## src/rtl/fir_out_stage.sv

```systemverilog
// fir_out_stage
// Output stage behind the FIR core. It detects each new filtered sample on
// the rising edge of valid_in and keeps one sample in every decim+1. Each kept
// sample gets a saturating power-of-two gain and is written into a
// first-word-fall-through FIFO, which is drained over a valid/ready stream.
//
// Ports
//   clk       in   fast clock shared with the FIR core
//   rstn      in   asynchronous active-low reset
//   valid_in  in   FIR core valid_out; a rising edge marks a new sample
//   data_in   in   FIR core output sample, signed
//   decim     in   keep 1 of every decim+1 samples (0 keeps all)
//   gain      in   left shift 0..3 with saturation
//   clr_ovf   in   clears overflow at the next edge (a same-cycle drop wins)
//   m_valid   out  FIFO head valid
//   m_ready   in   consumer accepts the head word when m_valid is also high
//   m_data    out  FIFO head word
//   level     out  FIFO occupancy
//   overflow  out  sticky flag: a kept sample was dropped on a full FIFO
//   out_count out  number of samples written to the FIFO, wraps at 16 bits
module fir_out_stage #(
  parameter int DATA_WIDTH = 16,
  parameter int DEPTH      = 8
) (
  input  logic                         clk,
  input  logic                         rstn,
  input  logic                         valid_in,
  input  logic [DATA_WIDTH-1:0]        data_in,
  input  logic [3:0]                   decim,
  input  logic [1:0]                   gain,
  input  logic                         clr_ovf,
  output logic                         m_valid,
  input  logic                         m_ready,
  output logic [DATA_WIDTH-1:0]        m_data,
  output logic [$clog2(DEPTH):0]       level,
  output logic                         overflow,
  output logic [15:0]                  out_count
);

  localparam int PW = $clog2(DEPTH);
  localparam int LW = PW + 1;

  // The shift is done at DATA_WIDTH+3 bits, so a gain of up to 3 cannot lose
  // bits. The result is in range when the top four bits all equal the sign bit.
  function automatic logic signed [DATA_WIDTH-1:0] sat_gain(
    input logic signed [DATA_WIDTH-1:0] x,
    input logic        [1:0]            sh
  );
    logic signed [DATA_WIDTH+2:0] p;
    logic signed [DATA_WIDTH-1:0] r;
    p = {{3{x[DATA_WIDTH-1]}}, x};
    p = p <<< sh;
    if (p[DATA_WIDTH+2:DATA_WIDTH-1] == {4{p[DATA_WIDTH+2]}})
      r = p[DATA_WIDTH-1:0];
    else if (p[DATA_WIDTH+2])
      r = {1'b1, {(DATA_WIDTH-1){1'b0}}};
    else
      r = {1'b0, {(DATA_WIDTH-1){1'b1}}};
    return r;
  endfunction

  logic                         vin_q;
  logic [3:0]                   dcnt;
  logic [PW-1:0]                wr_ptr;
  logic [PW-1:0]                rd_ptr;
  logic signed [DATA_WIDTH-1:0] mem [DEPTH];

  logic                         event_p0;
  logic                         keep_p0;
  logic                         push_p0;
  logic                         pop_p0;
  logic                         full_p0;
  logic                         wr_en_p0;
  logic                         drop_p0;
  logic signed [DATA_WIDTH-1:0] din_p0;
  logic signed [DATA_WIDTH-1:0] gained_p0;

  // ---- stage p0: event detect, decimation select, gain (combinational) ----
  assign din_p0    = data_in;
  assign event_p0  = valid_in & ~vin_q;
  assign keep_p0   = (dcnt == 4'd0);
  assign push_p0   = event_p0 & keep_p0;
  assign pop_p0    = m_valid & m_ready;
  assign full_p0   = (level == LW'(DEPTH));
  // When the FIFO is full, a pop in the same cycle frees the slot being written.
  assign wr_en_p0  = push_p0 & (~full_p0 | pop_p0);
  assign drop_p0   = push_p0 & full_p0 & ~pop_p0;
  assign gained_p0 = sat_gain(din_p0, gain);

  // ---- stage p1: FIFO storage and control state (registered) ----
  always_ff @(posedge clk or negedge rstn) begin
    if (!rstn) begin
      vin_q     <= 1'b0;
      dcnt      <= 4'd0;
      wr_ptr    <= '0;
      rd_ptr    <= '0;
      level     <= '0;
      overflow  <= 1'b0;
      out_count <= 16'd0;
    end else begin
      vin_q <= valid_in;
      // Comparing with >= also resets a counter that is above a newly lowered decim.
      if (event_p0)
        dcnt <= (dcnt >= decim) ? 4'd0 : dcnt + 4'd1;
      if (wr_en_p0) begin
        wr_ptr    <= wr_ptr + PW'(1);
        out_count <= out_count + 16'd1;
      end
      if (pop_p0)
        rd_ptr <= rd_ptr + PW'(1);
      if (wr_en_p0 && !pop_p0)
        level <= level + LW'(1);
      else if (pop_p0 && !wr_en_p0)
        level <= level - LW'(1);
      if (drop_p0)
        overflow <= 1'b1;
      else if (clr_ovf)
        overflow <= 1'b0;
    end
  end

  // The data array is not reset; occupancy alone decides what is valid.
  always_ff @(posedge clk) begin
    if (wr_en_p0)
      mem[wr_ptr] <= gained_p0;
  end

  // ---- output: fall-through head of the FIFO ----
  assign m_valid = (level != '0);
  assign m_data  = mem[rd_ptr];

endmodule
```

## config.mk

```make
export PLATFORM = asap7
export DESIGN_NAME = fir_out_stage
export DESIGN_NICKNAME = d
export VERILOG_FILES = /design/src/rtl/fir_out_stage.sv
export SDC_FILE = /design/constraint.sdc
export NUM_CORES = 1
export LEC_CHECK = 0
export ABC_CLOCK_PERIOD_IN_PS = 230
export BUFFER_PORTS_ARGS = -buffer_cell BUFx2_ASAP7_75t_R
export CAP_MARGIN = 20
export CORE_MARGIN = 1.2
export CORE_UTILIZATION = 40
export CORNER = BC
export DETAILED_ROUTE_END_ITERATION = 16
export HOLD_SLACK_MARGIN = 8.0
export PLACE_DENSITY = 0.61
export SETUP_SLACK_MARGIN = 20.0
export SLEW_MARGIN = 0
export SYNTH_ARGS = -nofsm -noshare
export SYNTH_HDL_FRONTEND = slang
export SYNTH_SLANG_ARGS = --single-unit
```

## constraint.sdc

```tcl
# times in ps, capacitances in fF
create_clock -name clk -period 230 [get_ports clk]
set_input_delay 23 -clock clk [delete_from_list [all_inputs] [get_ports clk]]
set_output_delay 23 -clock clk [all_outputs]
set_load 5 [all_outputs]
```

# Word level (Yosys, flattened, before mapping)
# Memory sizes are Yosys's and may differ from the RTL's.
# Index checks and enable logic that the tools add are counted.
# Widths: inputs -> output; s select.
# totals
regBits,32
latchBits,0
ram_bits,128
rom_bits,0
wordCells,45
mem_count,1
# op_classes
add_sub_neg,6
mul,0
n_div,0
magnitude_cmp,1
n_eq_ne,2
shifts,1
mux,9
bitwise_logic,10
n_reduce_logical,8
# memory_table
memory,depth,word_bits,rd,rd_ports_with_merged_regs,wr,line_no,rtl
mem,8,16,1,0,1,66,logic signed [DATA_WIDTH-1:0] mem [DEPTH];
# ops
cell,count
$mux 16,2
$sshl 16x2->19,1
$add 16x1->16 const B,1
$mux 4,3
$add 4x1->4 const B,2
$add 3x1->3 const B,2
$and 1x1->1,6
$eq 4x4->1 const B,1
$ge 4x4->1,1
$logic_not 4->1,1
$mux 1,4
$reduce_bool 2->1,2
$reduce_bool 4->1,1
$sub 4x1->4 const B,1
$eq 3x3->1,1
$not 1->1,3
$logic_and 1x1->1,2
$logic_not 1->1,2
$or 1x1->1,1

# Logic depth before layout (Yosys ltp)
# Gate-level depths: netlist (run 1).
# depth
word_depth,8
depth_mapped,11
mapped_depth_nobuf,8

# Worst setup path before layout (run 1)
# OpenSTA, ideal clock, no wires.
# synth_path
path_type,reg-to-reg
from,reg dcnt[0]
to,reg level[2]
arrival_time_ps,234.3
required_ps,215.3
setup_slack_ps,-19.0
path_stages_with_launch,11
synth_period_minus_slack_ps,249.0
cell_sequence,DFFASRHQNx1 AND4x2 OA211x2 BUFx6f BUFx6f AND2x2 FAx1 INVx1 AND2x2 AO21x1 XNOR2x2
# synth_via
elab_chain_len,6
word_cells_on_any_way,8
classes_between,mux (1); bitwise (2); reduce/logical (5)
# synth_lines
element,line_no,rtl
start: declaration,63,logic [3:0] dcnt;
start signal: assignment,104,dcnt <= (dcnt >= decim) ? 4'd0 : dcnt + 4'd1;
$logic_not 4->1 *,81,assign keep_p0 = (dcnt == 4'd0);
$and 1x1->1 *,82,assign push_p0 = event_p0 & keep_p0;
$and 1x1->1 *,86,assign wr_en_p0 = push_p0 & (~full_p0 | pop_p0);
$logic_not 1->1,113,else if (pop_p0 && !wr_en_p0)
$logic_and 1x1->1,113,
$reduce_bool 2->1 (no source line),--,
end signal: assignment,112,level <= level + LW'(1);
end signal: assignment,114,level <= level - LW'(1);
end: declaration,35,"output logic [$clog2(DEPTH):0] level,"
# Every way passes the cells marked *; elsewhere a longest branch is shown, timed or not.
# A chain may end at the register's enable or synchronous reset.

# Worst setup path in the final report (run 1)
# layout_path
from,reg rd_ptr[0]
to,out m_data[13]
# layout_via
elab_chain_len,1
# layout_lines
element,line_no,rtl
start: declaration,65,logic [PW-1:0] rd_ptr;
start signal: assignment,110,rd_ptr <= rd_ptr + PW'(1);
$mem_v2 8x16,--,
end: declaration,34,"output logic [DATA_WIDTH-1:0] m_data,"
# No other way between the ends.

==> results of run 1 <==
-- cell families after synthesis --
logic type	Yosys count	synth area share [%]
xor gates and xnor gates	19	2.491
buffers and inverters	177	8.819
adders and majority gates	1	0.1668
AOI/OAI and AO/OA	301	27.52
DFF	160	40.42
and+or+nand+nor	273	20.55
other	1	0.03575
-- synth_stat cells, drive strengths merged (8+ instances only) --
master,n,area share [%]
AO21,57,4.1
AOI21,18,1.7
NOR2,29,2.2
DFFHQN,128,31
DFFASRHQN,32,9.9
INV,106,3.8
OR4,9,0.75
OA211,63,6.0
OA21,100,8.3
OR2,18,1.4
AND4,8,0.68
AND2,27,1.9
OA22,48,5.7
OR3,30,2.1
XNOR2,19,2.5
AND3,10,0.72
NAND2,133,9.7
BUF,71,5.0
-- worst min-delay path by stage --
stage	start	to	slack, ps	cells past startpoint
finish	clr_ovf	overflow	9	6
floorplan	rstn	dcnt[0]	6	0
CTS	clr_ovf	overflow	8	6
detailed placement	valid_in	vin_q	27	1
global placement	valid_in	vin_q	26	1
global route	clr_ovf	overflow	9	6
-- power groups by stage --
| stage | registers, mW | logic [mW] | clock network, mW |
|---|---|---|---|
| 2_1_floorplan | 1.98 | 2.27 | 0 |
| 3_3_place_gp | 2.01 | 2.66 | 0 |
| 3_5_place_dp | 2.01 | 2.66 | 0 |
| 4_1_cts | 1.97 | 3.10 | 0.988 |
| 5_1_grt | 2.00 | 3.26 | 1.02 |
| 6_report | 1.98 | 3.14 | 0.981 |
-- cell type report --
class,count,area share [%]
multi-input cells,594,43.88
inverters,106,3.223
repair buffers,158,11.35
clock buffers,22,2.950
tie cells,32,0.9699
flip-flops and latches,160,34.27
well taps,128,2.586
clock inverters,10,0.7779
-- registers in the layout, summed over array words and instances, names as in the netlist --
name,flops
out_count,16
vin_q,1
level,4
dcnt,4
wr_ptr,3
rd_ptr,3
overflow,1
mem,128
-- what timing repair did --
action                     in CTS  in global routing
hold endpoints to repair       47                  1
pin swaps                       7                 19
hold buffers                   16                  1
gates resized for setup        69                 34
setup buffers                  13                 11
setup endpoints to repair      38                 89
gates cloned                    9                  3
-- routing by layer --
layer  part of all wire [%]  global-route usage [%]
M2                       43                   20.44
M3                       48                   15.81
M4                      6.8                   1.761
M5                      2.5                   2.033
M6                        0                       0
M7                        0                       0
-- stage by stage --
step	util, %	setup slack, ps	power (mW)
after floorplan	-	-17.93	4.243
after global placement	43.25	12.81	4.670
after detailed placement	43.25	11.12	4.673
after CTS	46.97	-33.18	6.056
after global routing	47.88	-42.00	6.283
final	47.88	-34.71	6.105
-- critical path: stages (launching register included) --
cell	delay, ps
DFFASRHQNx1	46
BUFx6f	20
BUFx12f	17
NAND2x1	7
OA211x2	27
OR3x1	23
OA21x2	16
BUFx6f	14
==> impl_metrics.csv, run 1 <==
group,metric,value,unit
drt,vias,8790,
sta,tightest_slew,106.5,ps
worst_setup_path,cp-end-kind,"output pin",
global_routing,grt_max_degree,33,
global_routing,grt_pass1_vias,7836,
drt,wl_m2,1.143,mm
finish,finalNonFillerCells,1210,
floorplanning,fp.coreArea,301.4,µm²
status,status,"complete, but fails checks",
sta,rsz0062_at_grt,"true",
worst_setup_path,startpoint_type,"flip-flop",
global_routing,overflow,0,
sta,clock.fmax,3778,MHz
sta,period_share,115.1,%
synth,syn_area,122.3,µm²
worst_setup_path,worstPathMaxFanout,10,
sta,fin_tns_setup,-516.5,ps
pwr,p_switching,2.105,mW
pwr,ir_drop,11370,µV
pwr,swShare,34.49,%
finish,design_area,144.3,µm²
drt,ant_nets,0,
sta,relSlewSlack,66.71,%
global_routing,grt_use_total,8.217,%
cts,cts-htree-levels,4,
synth,ys.flop_type,"DFFHQNx1",
worst_setup_path,timing.rr.start,"dcnt[2]",
floorplanning,rows,64,
finish,nFillCells,1546,
cts,numCtsBuffers,17,
pwr,p_int,3.999,mW
sta,slew_violations,0,
floorplanning,start_util,40.59,%
placement,place_congestion,0.5530,
run,drv_cap,0,
status,violations,"setup timing",
drt,viasPerCell,7.264,
sta,fin_crit,264.7,ps
worst_setup_path,startpoint,"rd_ptr[0]",
pwr,power.leakage,94.40,nW
synth,synthCells,932,
drt,drcViolationCount,0,
sta,whs,9.326,ps
synth,yosysWarningCount,1,
floorplanning,die-area,395.5,µm²
floorplanning,fp.dieH,19.89,µm
synth,yosys.cell_types.count,40,
cts,cts_tree,"done",
floorplanning,io_pins,65,
finish,area_growth,17.96,%
floorplanning,fp.dieW,19.89,µm
placement,post_dp_cell_area,130.3,µm²
worst_setup_path,cp_data_arrival_time,242,ps
synth,seq_area_frac_synth,40.42,%
drt,dr_wl_m3,1.260,mm
finish,layout_commonest_cell,"DFFHQNx1",
cts,cts_sinks,160,
cts,clock-root-buffer,"BUFx4",
sta,fin_worst_skew,4.288,ps
cts,clkTransAtPathRegs,13,ps
finish,layout-drive-gt1-share,45.47,%
worst_setup_path,crit_path_end,"m_data[13]",
placement,dp_hpwl,1.784,mm
cts,cts_max_path_buffers,2,
worst_setup_path,cp_data_required_time,207,ps
worst_setup_path,ff2ff_path_depth,6,
drt,route.m4.wl,179,µm
sta,setup_violations,16,
worst_setup_path,criticalPathCategory,"reg2out",
synth,ys_ff_latch,160,
finish,nets,1097,
drt,drt_iter0_markers,187,
pwr,seqPwrFrac,32.4,%
placement,port-buffer-count,64,
finish,antenna_cells,0,
pwr,power_frac_comb,51.5,%
worst_setup_path,ff2ff_setup_slack,17,ps
drt,wl,2.649,mm
finish,multiInputGateArea,63.32,µm²
worst_setup_path,r2r-end,"mem[5][5]",
finish,final_cell_mix,"DFFHQNx1, NAND2x1, INVx1, OA21x2, BUFx2",
pwr,pwr-share-clk,16.1,%
sta,hold_viol,0,
cts,clkLatencyLatePin,63,ps
worst_hold_path,hold_path.class,"in2reg",
synth,syn_avg_cell_area,0.1313,µm²
pwr,power_density,42300,nW/µm²
finish,register_area,49.46,µm²
drt,wl_per_cell,2.189,µm
placement,placed_cells,1125,
synth,synth-async-reset-ratio,20.00,%
sta,fin_ws,-34.71,ps
drt,dr.pass1.iters,4,
global_routing,grt_pass1_wl,4.111,mm
No activity file was read; power rests on OpenSTA's default activity.
==> run 2, diff against run 1 <==
--- a/config.mk
+++ b/config.mk
@@ -8,12 +8,14 @@
 export ABC_CLOCK_PERIOD_IN_PS = 230
 export BUFFER_PORTS_ARGS = -buffer_cell BUFx2_ASAP7_75t_R
 export CAP_MARGIN = 20
+export CELL_PAD_IN_SITES_DETAIL_PLACEMENT = 0
+export CELL_PAD_IN_SITES_GLOBAL_PLACEMENT = 1
 export CORE_MARGIN = 1.2
 export CORE_UTILIZATION = 40
 export CORNER = BC
 export DETAILED_ROUTE_END_ITERATION = 16
 export HOLD_SLACK_MARGIN = 8.0
-export PLACE_DENSITY = 0.61
+export PLACE_DENSITY = 0.72
 export SETUP_SLACK_MARGIN = 20.0
 export SLEW_MARGIN = 0
 export SYNTH_ARGS = -nofsm -noshare
==> impl_metrics.csv, run 2 (synthesized netlist as in run 1, its figures left out) <==
group,metric,value,unit
placement,port-buffer-count,64,
placement,dp_hpwl,1.756,mm
floorplanning,io_pins,65,
drt,ant_nets,0,
cts,clock-root-buffer,"BUFx4",
finish,final_cell_mix,"DFFHQNx1, NAND2x1, INVx1, OA21x2, BUFx2",
sta,slew_violations,0,
placement,placed_cells,1124,
cts,clkTransAtPathRegs,13,ps
drt,wl,2.703,mm
worst_setup_path,ff2ff_setup_slack,13,ps
finish,antenna_cells,0,
sta,whs,6.975,ps
finish,largest_reg_flops,128,
finish,layout-drive-gt1-share,44.44,%
finish,top_register,"mem",
floorplanning,die-area,395.5,µm²
worst_setup_path,ff2ff_path_depth,7,
global_routing,grt_max_degree,33,
finish,area_growth,18.92,%
cts,numCtsBuffers,17,
sta,clock.fmax,3736,MHz
worst_hold_path,hold_path.class,"in2async",
drt,drt_iter0_markers,239,
sta,fin_worst_skew,3.940,ps
drt,dr.pass1.iters,4,
sta,setup_violations,16,
finish,final_util,48.27,%
sta,period_share,116.4,%
global_routing,grt_use_total,8.278,%
drt,drcViolationCount,0,
worst_setup_path,timing.rr.start,"level[2]",
worst_setup_path,r2r-end,"mem[6][14]",
worst_setup_path,criticalPathCategory,"reg2out",
sta,hold_viol,0,
drt,dr_wl_m3,1.273,mm
sta,fin_crit,267.6,ps
floorplanning,rows,64,
placement,place_congestion,0.5561,
worst_setup_path,crit_path_end,"m_data[3]",
cts,cts_sinks,160,
worst_setup_path,cp-end-kind,"output pin",
cts,cts_tree,"done",
run,drv_cap,0,
worst_setup_path,worstPathMaxFanout,15,
cts,clkLatencyLatePin,64,ps
drt,wl_per_cell,2.238,µm
sta,rsz0062_at_grt,"true",
cts,cts_max_path_buffers,2,
drt,viasPerCell,7.276,
finish,reg.largest.list,"mem: 128 flops, out_count: 16 flops",
floorplanning,start_util,40.59,%
finish,layout_commonest_cell,"DFFHQNx1",
global_routing,grt_pass1_wl,4.099,mm
drt,vias,8789,
finish,nets,1095,
cts,cts-htree-levels,4,
worst_setup_path,startpoint_type,"flip-flop",
drt,wl_m2,1.194,mm
status,status,"complete, but fails checks",
worst_setup_path,cp_data_required_time,207,ps
floorplanning,fp.dieH,19.89,µm
sta,fin_ws,-37.64,ps
floorplanning,fp.coreArea,301.4,µm²
worst_setup_path,startpoint,"rd_ptr[1]",
pwr,power_density,42780,nW/µm²
global_routing,grt_pass1_vias,7691,
status,violations,"setup timing",
floorplanning,fp.dieW,19.89,µm
sta,relSlewSlack,62.85,%
finish,finalNonFillerCells,1208,
global_routing,overflow,0,
drt,route.m4.wl,177,µm
pwr,power.leakage,95.27,nW
worst_setup_path,cp_data_arrival_time,245,ps
pwr,ir_drop,8621,µV
sta,tightest_slew,118.9,ps
[run 2: cell count changes in the layout (fill, tap and decap cells not counted), moves of 3 or more]
cell and delta:
NAND2x1 +11, BUFx12 +3, BUFx3 -11, NAND2x2 -11
[run 2: routing by layer]
| metal | global-route usage, % | share of wire [%] | vias up |
|---|---|---|---|
| M6 | 0 | 0 | 0 |
| M7 | 0 | 0 | - |
| M1 | - | - | 3386 |
| M3 | 15.76 | 47 | 389 |
| M2 | 20.86 | 44 | 4953 |
| M4 | 1.781 | 6.5 | 61 |
| M5 | 1.971 | 2.2 | 0 |
[run 2: critical path: stages, from the launching register on]
cell and delay, ps:
DFFASRHQNx1 49, BUFx6f 21, BUFx24 21, OA211x2 30, OR3x1 22, OA21x2 16, BUFx6f 15
[run 2: per-stage QoR]
stage          area (µm²)  setup TNS, ps  setup slack [ps]  total power [mW]
2_1_floorplan       124.4         -17.93            -17.93             4.243
3_3_place_gp        130.5              0             12.39             4.683
3_5_place_dp        130.5              0             8.478             4.685
4_1_cts             143.4         -548.4            -36.68             6.176
5_1_grt             145.5         -677.9            -44.48             6.395
6_report            145.5         -565.6            -37.64             6.224
[run 2: layout make-up]
cell class / instances / area (µm²)
Sequential cell: 160 / 49.46
Inverter: 106 / 4.651
Timing Repair Buffer: 154 / 16.81
Multi-Input combinational cell: 596 / 62.99
Tie cell: 32 / 1.400
Fill cell: 1577 / 155.9
Tap cell: 128 / 3.732
Clock buffer: 23 / 4.855
Clock inverter: 9 / 1.604
[run 2: worst min path at each step]
| stage | start | endpoint | slack [ps] |
|---|---|---|---|
| finish | rstn | dcnt[2] | 7 |
| detailed placement | valid_in | vin_q | 26 |
| global placement | valid_in | vin_q | 26 |
| floorplan | rstn | dcnt[0] | 6 |
| global route | rstn | dcnt[3] | 9 |
| CTS | m_ready | level[3] | 9 |
[run 2: timing repair]
item                                   in CTS  in global routing
setup buffers                              14                  6
hold buffers                               19                  0
resized for setup                          51                 31
setup endpoints to repair                  38                 73
pin swaps                                  13                 13
cloned                                      9                  4
endpoints found under the hold margin      46                  0
[run 2: power by group]
part | internal [mW] | switching (mW)
Clock | 0.629 | 0.461
Combinational | 1.75 | 1.42
Sequential | 1.72 | 0.243
==> run 3, diff against run 2 <==
--- a/config.mk
+++ b/config.mk
@@ -5,6 +5,7 @@
 export SDC_FILE = /design/constraint.sdc
 export NUM_CORES = 1
 export LEC_CHECK = 0
+export ABC_AREA = 1
 export ABC_CLOCK_PERIOD_IN_PS = 230
 export BUFFER_PORTS_ARGS = -buffer_cell BUFx2_ASAP7_75t_R
 export CAP_MARGIN = 20
@@ -21,3 +22,4 @@
 export SYNTH_ARGS = -nofsm -noshare
 export SYNTH_HDL_FRONTEND = slang
 export SYNTH_SLANG_ARGS = --single-unit
+export TNS_END_PERCENT = 50
==> impl_metrics.csv, run 3 <==
group,metric,value,unit
status,status,"complete, but fails checks",
status,violations,"setup timing",
global_routing,grt_pass1_vias,7860,
finish,antenna_cells,0,
floorplanning,die-area,397.2,µm²
placement,place_congestion,0.5301,
sta,tightest_slew,126.5,ps
cts,clkLatencyLatePin,63,ps
placement,dp_hpwl,1.806,mm
finish,reg.largest.list,"mem: 128 flops, out_count: 16 flops",
cts,cts_max_path_buffers,2,
pwr,power_density,42470,nW/µm²
synth,syn_avg_cell_area,0.1323,µm²
cts,clock-root-buffer,"BUFx4",
floorplanning,fp.dieW,19.93,µm
synth,synth-async-reset-ratio,20.00,%
run,drv_cap,0,
cts,numCtsBuffers,17,
synth,syn_area,122.9,µm²
worst_setup_path,criticalPathCategory,"reg2out",
finish,final_cell_mix,"OAI21x1, AO21x1, DFFHQNx1, INVx1, NAND2x1",
sta,fin_ws,-34.58,ps
cts,cts_sinks,160,
synth,synth_most_common_cell,"OAI21x1",
finish,area_growth,20.48,%
synth,yosys.area.top_type_share,30.36,%
worst_setup_path,cp_data_arrival_time,242,ps
sta,fin_worst_skew,4.690,ps
finish,design_area,148.1,µm²
drt,wl,2.764,mm
finish,top_register,"mem",
sta,period_share,115.0,%
synth,yosys.cell_types.count,36,
worst_setup_path,cp_data_required_time,207,ps
floorplanning,io_pins,65,
floorplanning,start_util,40.78,%
finish,largest_reg_flops,128,
drt,vias,8847,
placement,place_ws,7.605,ps
sta,relSlewSlack,60.46,%
worst_hold_path,hold_path.class,"in2async",
drt,drcViolationCount,0,
global_routing,overflow,0,
sta,fin_tns_setup,-433.1,ps
synth,synthTopCellsByCount,"OAI21x1, AO21x1, DFFHQNx1",
global_routing,grt_pass1_wl,4.161,mm
synth,synthCells,929,
finish,nets,1126,
sta,slew_violations,0,
worst_setup_path,worstPathMaxFanout,33,
floorplanning,rows,64,
floorplanning,fp.dieH,19.93,µm
synth,yosysWarningCount,1,
drt,ant_nets,0,
sta,rsz0062_at_grt,"true",
synth,ys.flop_type,"DFFHQNx1",
cts,cts_tree,"done",
finish,layout-drive-gt1-share,30.90,%
sta,hold_viol,0,
finish,layout_commonest_cell,"OAI21x1",
floorplanning,fp.coreArea,301.4,µm²
worst_setup_path,cp-end-kind,"output pin",
placement,port-buffer-count,64,
cts,cts-htree-levels,4,
synth,synth_top_area_cell,"DFFHQNx1",
placement,post_dp_cell_area,134.7,µm²
sta,fin_crit,264.6,ps
pwr,power.leakage,91.17,nW
sta,setup_violations,16,
cts,clkTransAtPathRegs,13,ps
drt,dr.pass1.iters,4,
drt,viasPerCell,7.146,
drt,drt_iter0_markers,160,
drt,wl_per_cell,2.233,µm
pwr,ir_drop,11370,µV
sta,clock.fmax,3780,MHz
global_routing,grt_max_degree,34,
global_routing,grt_use_total,8.389,%
synth,seq_area_frac_synth,40.23,%
synth,synthTopCellsByArea,"DFFHQNx1, OAI21x1, DFFASRHQNx1, AO21x1, NAND2x1",
synth,ys_ff_latch,160,
worst_setup_path,startpoint_type,"flip-flop",
## run 3: stage by stage
step	instances	hold slack, ps	power, mW	util (%)
4_1_cts	1215	8.060	6.166	47.87
2_1_floorplan	960	6.097	4.502	-
3_5_place_dp	1148	25.70	4.999	44.68
3_3_place_gp	1148	25.59	4.988	44.68
6_report	1238	3.901	6.291	49.14
5_1_grt	1238	8.240	6.498	49.14
## run 3: repair_timing
| action | in CTS | in global routing |
|---|---|---|
| resized for setup | 47 | 51 |
| pin swaps | 14 | 27 |
| hold buffers | 19 | 0 |
| setup endpoints to repair | 90 | 80 |
| gates cloned | 4 | 5 |
| setup buffers | 13 | 18 |
| hold endpoints to repair | 48 | 0 |
## run 3: area by class of cell
class,instances,area [µm²]
timing repair buffer,179,18.01
tie,32,1.400
clock inverter,11,1.006
multi-input combinational,597,65.51
clock buffer,20,3.951
tap,128,3.732
inverter,111,5.045
fill,1567,153.3
sequential,160,49.46
## run 3: critical path: stages (launching register included)
cell,delay (ps)
DFFASRHQNx1,50
INVx2,13
BUFx10,23
AO21x1,25
OA211x2,26
OAI21x1,9
BUFx3,20
## run 3: final timing paths
kind	slack (ps)	startpoint	depth (start not counted)	endpoint
setup / recovery	-35	rd_ptr[0]	6	m_data[9]
max in group asynchronous	187	rstn	4	out_count[6]
min in group clk	10	decim[2]	5	dcnt[0]
hold / removal	4	rstn	4	rd_ptr[2]
setup reg to reg	5	level[1]	11	level[2]
hold reg to reg	38	out_count[15]	1	out_count[15]
## run 3: where the power goes
part | switching [mW] | internal, mW | leakage, nW | total [mW]
clock network | 0.446 | 0.510 | 4.52 | 0.956
logic | 1.78 | 1.49 | 63.5 | 3.27
registers | 0.250 | 1.82 | 23.2 | 2.07
total | 2.48 | 3.81 | 91.2 | 6.29
## run 3: cell families after synthesis
logic type	Yosys count	synth area share, %
xor gates and xnor gates	21	2.740
adders and majority gates	1	0.1661
and+or+nand+nor	186	14.04
DFF	160	40.23
buffers and inverters	171	8.125
AOI/OAI and AO/OA	389	34.66
other	1	0.03558
## run 3: routing by layer
layer  global-route usage [%]  routed length [µm]
M2                      20.62                1178
M3                      16.48                1352
M4                      1.815                 179
M5                      1.809                  54
M6                          0                   0
M7                          0                   0
